$ cat config.mk
export PLATFORM = asap7
export DESIGN_NAME = demux_master
export DESIGN_NICKNAME = d
export VERILOG_FILES = /design/src/rtl/bus_pkg.sv /design/src/rtl/bus_timeout_cnt.sv /design/src/rtl/demux_master.sv
export SDC_FILE = /design/constraint.sdc
export NUM_CORES = 1
export LEC_CHECK = 0
export ABC_CLOCK_PERIOD_IN_PS = 540
export BUFFER_PORTS_ARGS = -buffer_cell BUFx2_ASAP7_75t_R
export CORE_ASPECT_RATIO = 1.25
export CORE_MARGIN = 3
export CORE_UTILIZATION = 52
export CORNER = TC
export CTS_CLUSTER_SIZE = 8
export DETAILED_ROUTE_END_ITERATION = 8
export PLACE_DENSITY = 0.9
export SLEW_MARGIN = 20
export SYNTH_ARGS = -nofsm -noshare
export SYNTH_HDL_FRONTEND = slang
export SYNTH_SLANG_ARGS = --single-unit
$ cat constraint.sdc
# times in ps, capacitances in fF
create_clock -name clk -period 540 [get_ports clk]
set_input_delay 54 -clock clk [delete_from_list [all_inputs] [get_ports clk]]
set_output_delay 54 -clock clk [all_outputs]
set_load 10 [all_outputs]
$ cat src/rtl/bus_pkg.sv
// Shared types for the master-to-slaves demultiplexer: FSM state encoding and command values.
package bus_pkg;

  typedef enum logic [1:0] {
    IDLE,
    BUSY_FIRST,
    BUSY_SECOND,
    RESP
  } state_t;

  localparam logic CMD_READ  = 1'b0;
  localparam logic CMD_WRITE = 1'b1;

endpackage

$ cat src/rtl/bus_timeout_cnt.sv
// Counts cycles spent waiting on a slave ack; expired flags the final allowed cycle.
module bus_timeout_cnt #(
  parameter int TIMEOUT_CYCLES = 16
) (
  input  logic clk,
  input  logic rst,
  input  logic clear,
  input  logic enable,
  output logic expired
);

  localparam int CW = (TIMEOUT_CYCLES > 0) ? $clog2(TIMEOUT_CYCLES + 1) : 1;
  localparam logic [CW-1:0] LAST = (TIMEOUT_CYCLES > 0) ? CW'(TIMEOUT_CYCLES - 1) : '0;
  localparam bit TIMEOUT_EN = (TIMEOUT_CYCLES > 0);

  logic [CW-1:0] count;

  // Saturates at the terminal count; a zero TIMEOUT_CYCLES never expires.
  always_ff @(posedge clk) begin
    if (rst || clear) begin
      count <= '0;
    end else if (enable && (count != LAST)) begin
      count <= count + CW'(1);
    end
  end

  assign expired = TIMEOUT_EN && enable && (count == LAST);

endmodule

$ cat src/rtl/demux_master.sv
// Routes one master's req/ack transaction to the first or second slave by address decode,
// terminating unmapped or hung accesses with an error response.
module demux_master
  import bus_pkg::*;
#(
  parameter int                 ADDR_W         = 32,
  parameter int                 DATA_W         = 32,
  parameter logic [ADDR_W-1:0]  BASE_FIRST     = 32'h0000_0000,
  parameter logic [ADDR_W-1:0]  MASK_FIRST     = 32'h8000_0000,
  parameter logic [ADDR_W-1:0]  BASE_SECOND    = 32'h8000_0000,
  parameter logic [ADDR_W-1:0]  MASK_SECOND    = 32'h8000_0000,
  parameter int                 TIMEOUT_CYCLES = 16,
  parameter logic [DATA_W-1:0]  ERR_RDATA      = 32'hDEAD_BEEF
) (
  input  logic              clk,
  input  logic              rst,
  input  logic              req_in,
  input  logic [ADDR_W-1:0] addr_in,
  input  logic              cmd_in,
  input  logic [DATA_W-1:0] wdata_in,
  output logic              ack_out,
  output logic [DATA_W-1:0] rdata_out,
  output logic              err_out,
  output logic              req_out_first,
  output logic [ADDR_W-1:0] addr_out_first,
  output logic              cmd_out_first,
  output logic [DATA_W-1:0] wdata_out_first,
  input  logic              ack_in_first,
  input  logic [DATA_W-1:0] rdata_in_first,
  output logic              req_out_second,
  output logic [ADDR_W-1:0] addr_out_second,
  output logic              cmd_out_second,
  output logic [DATA_W-1:0] wdata_out_second,
  input  logic              ack_in_second,
  input  logic [DATA_W-1:0] rdata_in_second
);

  state_t state;
  logic   hit_first;
  logic   hit_second;
  logic   busy;
  logic   expired;

  assign hit_first  = ((addr_in & MASK_FIRST) == BASE_FIRST);
  assign hit_second = ((addr_in & MASK_SECOND) == BASE_SECOND);
  assign busy       = (state == BUSY_FIRST) || (state == BUSY_SECOND);

  bus_timeout_cnt #(
    .TIMEOUT_CYCLES(TIMEOUT_CYCLES)
  ) u_timeout (
    .clk    (clk),
    .rst    (rst),
    .clear  (!busy),
    .enable (busy),
    .expired(expired)
  );

  // The slave-side output registers double as the latched copy of the accepted request.
  always_ff @(posedge clk) begin
    if (rst) begin
      state            <= IDLE;
      ack_out          <= 1'b0;
      err_out          <= 1'b0;
      rdata_out        <= '0;
      req_out_first    <= 1'b0;
      addr_out_first   <= '0;
      cmd_out_first    <= 1'b0;
      wdata_out_first  <= '0;
      req_out_second   <= 1'b0;
      addr_out_second  <= '0;
      cmd_out_second   <= 1'b0;
      wdata_out_second <= '0;
    end else begin
      ack_out   <= 1'b0;
      err_out   <= 1'b0;
      rdata_out <= '0;
      case (state)
        IDLE: begin
          if (req_in) begin
            if (hit_first) begin
              state           <= BUSY_FIRST;
              req_out_first   <= 1'b1;
              addr_out_first  <= addr_in;
              cmd_out_first   <= cmd_in;
              wdata_out_first <= wdata_in;
            end else if (hit_second) begin
              state            <= BUSY_SECOND;
              req_out_second   <= 1'b1;
              addr_out_second  <= addr_in;
              cmd_out_second   <= cmd_in;
              wdata_out_second <= wdata_in;
            end else begin
              state     <= RESP;
              ack_out   <= 1'b1;
              err_out   <= 1'b1;
              rdata_out <= ERR_RDATA;
            end
          end
        end
        BUSY_FIRST: begin
          if (ack_in_first || expired) begin
            state           <= RESP;
            ack_out         <= 1'b1;
            req_out_first   <= 1'b0;
            addr_out_first  <= '0;
            cmd_out_first   <= 1'b0;
            wdata_out_first <= '0;
            // A same-cycle ack beats the timeout.
            if (ack_in_first) begin
              rdata_out <= (cmd_out_first == CMD_READ) ? rdata_in_first : '0;
            end else begin
              err_out   <= 1'b1;
              rdata_out <= ERR_RDATA;
            end
          end
        end
        BUSY_SECOND: begin
          if (ack_in_second || expired) begin
            state            <= RESP;
            ack_out          <= 1'b1;
            req_out_second   <= 1'b0;
            addr_out_second  <= '0;
            cmd_out_second   <= 1'b0;
            wdata_out_second <= '0;
            if (ack_in_second) begin
              rdata_out <= (cmd_out_second == CMD_READ) ? rdata_in_second : '0;
            end else begin
              err_out   <= 1'b1;
              rdata_out <= ERR_RDATA;
            end
          end
        end
        RESP:    state <= IDLE;
        default: state <= IDLE;
      endcase
    end
  end

endmodule

==> impl_metrics.json, run 1 <==
{
  "dp_cells": 1065,
  "synth_flop_cell": "DFFHQNx1",
  "num_vias": 8004,
  "postCtsSetupRepairBufs": 0,
  "grtUsagem3_pct": 17.8,
  "start_util_pct": 53.8,
  "gr-usage-m4_pct": 7.69,
  "wire_per_inst_um": 2.60,
  "insertion_delay_ps": 85,
  "worstPathRequired_ps": 616,
  "synth.avg_cell_area_um2": 0.138,
  "synth_area_leader_cell": "DFFHQNx1",
  "tightest_slew_ps": 233,
  "first_pass_iters": 4,
  "slew_violations": 0,
  "endpoint_kind": "flop",
  "cts_buffers": 17,
  "drive_gt1_share_pct": 53.6,
  "drv_cap": 0,
  "track_usage_pct": 9.06,
  "m4_wirelength_um": 547,
  "avgViaCountPerCell": 6.85,
  "netlist_area_um2": 97.6,
  "final_util_pct": 72.2,
  "yosysUniqueCellTypes": 29,
  "async_reset_ff_share_pct": 0,
  "cts_buffer_depth": 2,
  "die_x_um": 18.3,
  "p_leak_nw": 123,
  "drc_errors": 0,
  "cp.arrival_ps": 464,
  "path_cells": "AND4x1 > AO31x2 > NOR2x1 > BUFx3 > OA211x2",
  "fp.dieH_um": 21.3,
  "r2r_slack_ps": 151,
  "io_buffer_count": 299,
  "dr_wl_m3_mm": 1.37,
  "dp_hpwl_mm": 2.30,
  "hold_path.class": "in2reg",
  "dieArea_um2": 389,
  "rsz0062_at_grt": "no",
  "grt.busiest_layer": "M3",
  "synth_top_area_share_pct": 51.4,
  "clock-root-buffer": "BUFx4",
  "wirelength_mm": 3.03,
  "path_clk_slew_ps": 18,
  "overflow": 0,
  "worstSetupStartpointType": "flop",
  "critPathMaxFanout": 53,
  "drt_iter0_markers": 149,
  "n_antenna_cell": 0,
  "fmax_ghz": 2.57,
  "ys_top_cells_by_count": "173 x INVx1, 172 x DFFHQNx1, 66 x OA211x2",
  "yosysMostFrequentCell": "INVx1",
  "gp_congestion": 0.563,
  "timing.final.crit_share_pct": 72.0,
  "cts.sinks": 172,
  "cp_slowest_cell": "DFFHQNx1",
  "ir_drop_v": 0.00431,
  "stdcell_count": 1168,
  "hold_viol": 0,
  "yosysSeqAreaShare_pct": 51.4,
  "run_status": "finished, final reports clean",
  "grt_max_degree": 67,
  "cts_tree": "done",
  "cts.htree.levels": 4,
  "grt_pass1_wl_mm": 4.39,
  "ys_seq_elements": 172,
  "max_slew_margin_pct": 27.2,
  "grt_pass1_vias": 7464,
  "globalRoutem2Util_pct": 14.7,
  "synth.area.top_cells": "DFFHQNx1 51%, OA211x2 7.9%, INVx1 7.8%",
  "skew_ps": 5.97,
  "critPathMaxStageDelay_ps": 105,
  "core_um2": 181,
  "io_pins": 300,
  "placementRows": 55,
  "finalSetupViolations": 0,
  "synth_nets": 842,
  "yosysWarnings": 1,
  "drt-m2-wl_um": 854,
  "area_growth_pct": 34.2,
  "final_nets": 1179,
  "power_density_nw_per_um2": 11200,
  "tns_ps": 0,
  "path_class": "reg2reg",
  "min_period_ps": 389,
  "ant_nets": 0,
  "synth_cells": 708
}
[state kept, by name, summed over array words and instances, names as in the netlist]
signal            cells
wdata_out_first      32
cmd_out_second        1
rdata_out            32
u_timeout.count       5
cmd_out_first         1
err_out               1
state                 2
req_out_second        1
addr_out_first       32
req_out_first         1
addr_out_second      31
wdata_out_second     32
ack_out               1
[worst paths after layout]
| kind | startpoint | endpoint | depth (start not counted) |
|---|---|---|---|
| worst max-delay path | state[0] | addr_out_second[24] | 5 |
| worst min-delay path | rdata_in_first[20] | rdata_out[20] | 3 |
| worst max register to register | state[0] | addr_out_second[24] | 5 |
| worst min register to register | addr_out_first[28] | addr_out_first[28] | 2 |
[cells in the final DEF (no fill, tap or decap), types with 2 or more instances in the layout]
cell	count
AND2x2	14
AND3x1	3
AND4x1	3
AO21x1	5
AO22x1	57
AO22x2	39
AOI211x1	2
BUFx10	16
BUFx2	370
BUFx24	2
BUFx3	4
CKINVDCx5p33	2
CKINVDCx6p67	3
CKINVDCx8	2
DFFHQNx1	172
INVx1	173
INVx3	2
INVx5	3
NAND2x1	2
NOR2x1	6
NOR3x1	2
OA211x2	66
OA21x2	36
OR3x1	62
[where the power goes]
| group | internal, mW | leakage [nW] | switching, mW | total (mW) |
|---|---|---|---|---|
| Combinational | 0.204 | 76.4 | 0.396 | 0.600 |
| Clock | 0.185 | 8.57 | 0.169 | 0.354 |
| Sequential | 0.492 | 38.2 | 0.0258 | 0.518 |
| Total | 0.882 | 123 | 0.591 | 1.47 |
[per-layer routing]
| metal | vias up | part of all wire [%] |
|---|---|---|
| M1 | 3041 | - |
| M2 | 4051 | 28 |
| M3 | 712 | 45 |
| M4 | 198 | 18 |
| M5 | 2 | 8.5 |
| M6 | 0 | 0 |
| M7 | - | 0 |
[cell type report]
class / instances / area [um2]
Clock buffer: 19 / 4.24
Clock inverter: 13 / 3.18
Fill cell: 757 / 50.3
Inverter: 174 / 7.64
Multi-Input combinational cell: 306 / 35.2
Sequential cell: 172 / 50.2
Tap cell: 110 / 3.21
Timing Repair Buffer: 374 / 27.3
[repair_timing]
item                                   4_1_cts  5_1_grt
resized for setup                            0        0
endpoints found under the hold margin       96        5
hold buffers                                66        5
[per-stage QoR]
step                      hold WS, ps  area, um2  worst slack, ps  power (mW)
after global placement           63.0        118              177        1.12
after detailed placement         61.4        118              172        1.12
after floorplan                  49.7       97.6              282        1.02
final                            5.23        131              151        1.47
after global routing           0.0559        131              142        1.51
after CTS                        1.90        131              165        1.48
[cells by family (layout without fill, tap and decap cells)]
group | after synthesis | after routing | share of synthesized area [%]
and+or+nand+nor | 95 | 95 | 8.98
DFF | 172 | 172 | 51.4
AOI/OAI and AO/OA | 211 | 211 | 27.1
buffers and inverters | 230 | 580 | 12.6
[worst max-delay path, delay by kind of cell, from the launching register on]
kind                   cells  cell delay (ps)
flip-flops                 1              105
AO/OA/AOI/OAI              2               94
buffers and inverters      1               57
AND/OR/NAND/NOR            2               90
Power figures use the tool's default switching activity.
==> run 2: changes to the inputs <==
Settings changed: ABC_AREA set to 1, ABC_CLOCK_PERIOD_IN_PS 540 to 350, CORE_UTILIZATION 52 to 48, PLACE_DENSITY 0.9 to 0.85.
Clock period 540 ps to 350 ps, I/O delays scaled along.
==> impl_metrics.json, run 2 <==
{
  "run_status": "finished, final reports clean",
  "hold_viol": 0,
  "cts_tree": "done",
  "synth_area_leader_cell": "DFFHQNx1",
  "cp.arrival_ps": 405,
  "synth_nets": 1137,
  "first_pass_iters": 5,
  "skew_ps": 6.19,
  "power_density_nw_per_um2": 15000,
  "path_cells": "INVx2 > NOR2x2 > AND3x1 > BUFx3 > AOI22x1 > BUFx2 > AOI21x1 > BUFx2",
  "ys_top_cells_by_count": "239 x INVx1, 172 x DFFHQNx1, 161 x AOI21x1",
  "gp_congestion": 0.566,
  "hold_path.class": "in2reg",
  "yosysUniqueCellTypes": 28,
  "nFillCells": 1087,
  "p_leak_nw": 160,
  "synth_flop_cell": "DFFHQNx1",
  "critPathMaxFanout": 15,
  "rr_worst_depth": 8,
  "timing.final.crit_share_pct": 94.9,
  "synth-adder-area-share_pct": 0,
  "multi_input_area_um2": 56.3,
  "finalSetupViolations": 0,
  "crit_family": "buffers and inverters",
  "num_vias": 10700,
  "synth_comb_area_leader": "compound AO/OA/AOI/OAI gates",
  "n_antenna_cell": 0,
  "synth-xor-area-share_pct": 0.256,
  "core_um2": 257,
  "min_path_cells": 5,
  "io_buffer_count": 299,
  "yosysSeqAreaShare_pct": 40.0,
  "wire_per_inst_um": 2.40,
  "worstSetupStartpointType": "flop",
  "final_util_pct": 65.9,
  "drt-m2-wl_mm": 1.20,
  "io_pins": 300,
  "synth.area.top_cells": "DFFHQNx1 40%, AOI21x1 15%, OAI21x1 12%",
  "track_usage_pct": 9.27,
  "synthSimpleGateAreaFrac_pct": 13.0,
  "wirelength_mm": 3.93,
  "area_growth_pct": 34.9,
  "cts.htree.levels": 4,
  "start_util_pct": 48.8,
  "yosysWarnings": 1,
  "placementRows": 66,
  "netlist_area_um2": 125,
  "final_common_cell": "BUFx2",
  "path_clk_slew_ps": 17,
  "drc_errors": 0,
  "mostFrequentLayoutCells": "533 x BUFx2, 238 x INVx1, 172 x DFFHQNx1, 161 x AOI21x1, 134 x OAI21x1",
  "grt_max_degree": 68,
  "avgViaCountPerCell": 6.51,
  "dr_wl_m3_mm": 1.87,
  "synth_top_area_share_pct": 40.0,
  "drive_gt1_share_pct": 45.5,
  "critPathMaxStageDelay_ps": 74,
  "grt_pass1_vias": 10200,
  "endpoint_kind": "flop",
  "dp_cells": 1374,
  "min_period_ps": 332,
  "slew_violations": 0,
  "cts_buffer_depth": 2,
  "drv_cap": 0,
  "yosysMostFrequentCell": "INVx1",
  "async_reset_ff_share_pct": 0,
  "crit_top_cell": "BUFx2",
  "power_mw": 2.54,
  "m4_wirelength_um": 579,
  "max_slew_margin_pct": 44.0,
  "ff_latch_area_um2": 50.2,
  "clock-root-buffer": "BUFx4",
  "tightest_slew_ps": 179,
  "ant_nets": 0,
  "fp.dieH_um": 24.1,
  "synth.avg_cell_area_um2": 0.125,
  "synth_compound_area_share_pct": 31.6,
  "timing.critical_path.buf_inv": 4,
  "dp_hpwl_mm": 2.71,
  "stdcell_count": 1639,
  "grt_pass1_wl_mm": 5.72,
  "final_nets": 1629,
  "worstPathRequired_ps": 423,
  "drt_iter0_markers": 169,
  "ys_seq_elements": 172,
  "synth_cells": 1003,
  "cts.sinks": 172,
  "overflow": 0,
  "insertion_delay_ps": 86,
  "fmax_ghz": 3.01,
  "worst-path-stages": 8,
  "rsz0062_at_grt": "no",
  "die_x_um": 20.5,
  "tns_ps": 0,
  "dieArea_um2": 493,
  "path_class": "reg2reg",
  "cts_buffers": 17,
  "ir_drop_v": 0.00886,
  "cp_slowest_cell": "AND3x1"
}
## run 2: cell count changes after synthesis, sizes merged, moves of 4 or more
cell   change
OR2       +65
OR4       +64
OA211     -66
AND3       +4
OAI21    +134
INV       +68
OA21      -31
OR3       -61
AOI22     +24
BUF       +29
AOI21    +160
AO22      -88
NOR2       +6
## run 2: kinds of logic (layout without fill, tap and decap cells)
family / count (synthesis) / after routing
AND/OR/NAND/NOR: 168 / 168
XOR/XNOR: 2 / 2
buffers and inverters: 327 / 831
flip-flops: 172 / 172
AO/OA/AOI/OAI: 334 / 334
## run 2: where the power goes
group	internal, mW	switching, mW
Combinational	0.333	0.860
Clock	0.367	0.233
Sequential	0.722	0.0287
## run 2: final timing paths
path | from | endpoint | slack [ps]
min reg2reg | addr_out_first[4] | addr_out_first[4] | 62
max | state[1] | rdata_out[12] | 18
min | addr_in[23] | addr_out_second[23] | 3
max reg2reg | state[1] | rdata_out[12] | 18
## run 2: layout make-up
class	instances	area share, %
clock buffer	24	3.45
sequential	172	29.6
clock inverter	7	0.508
tap	132	2.27
inverter	242	6.30
multi-input combinational	504	33.3
timing repair buffer	558	24.6
## run 2: worst min-delay path, cell delays in order
cell	delay (ps)
BUFx2	16
BUFx2	17
INVx1	8
OR4x1	17
AOI21x1	9
## run 2: timing repair
action                                  in CTS  in global routing
hold buffers                               221                 13
endpoints found under the hold margin      164                 16
endpoints found under the setup margin       0                 24
setup buffers                                0                  0
gates resized for setup                      0                  1
## run 2: per-stage QoR
step | instance area, um2 | setup slack (ps) | hold WS, ps
final | 169 | 18.0 | 3.38
after detailed placement | 145 | 29.8 | 54.8
after CTS | 168 | 4.38 | 0.0309
after global routing | 169 | 5.76 | 0.0941
after floorplan | 125 | 99.8 | 41.3
after global placement | 145 | 36.7 | 54.6
## run 2: metal layers
layer / GRT usage [%] / up-vias / part of all wire (%)
M2: 16.8 / 5597 / 30
M5: 4.28 / 2 / 7.2
M4: 5.62 / 181 / 15
M3: 18.7 / 715 / 48
M6: 0 / 0 / 0
M1: - / 4180 / -
M7: 0 / - / 0
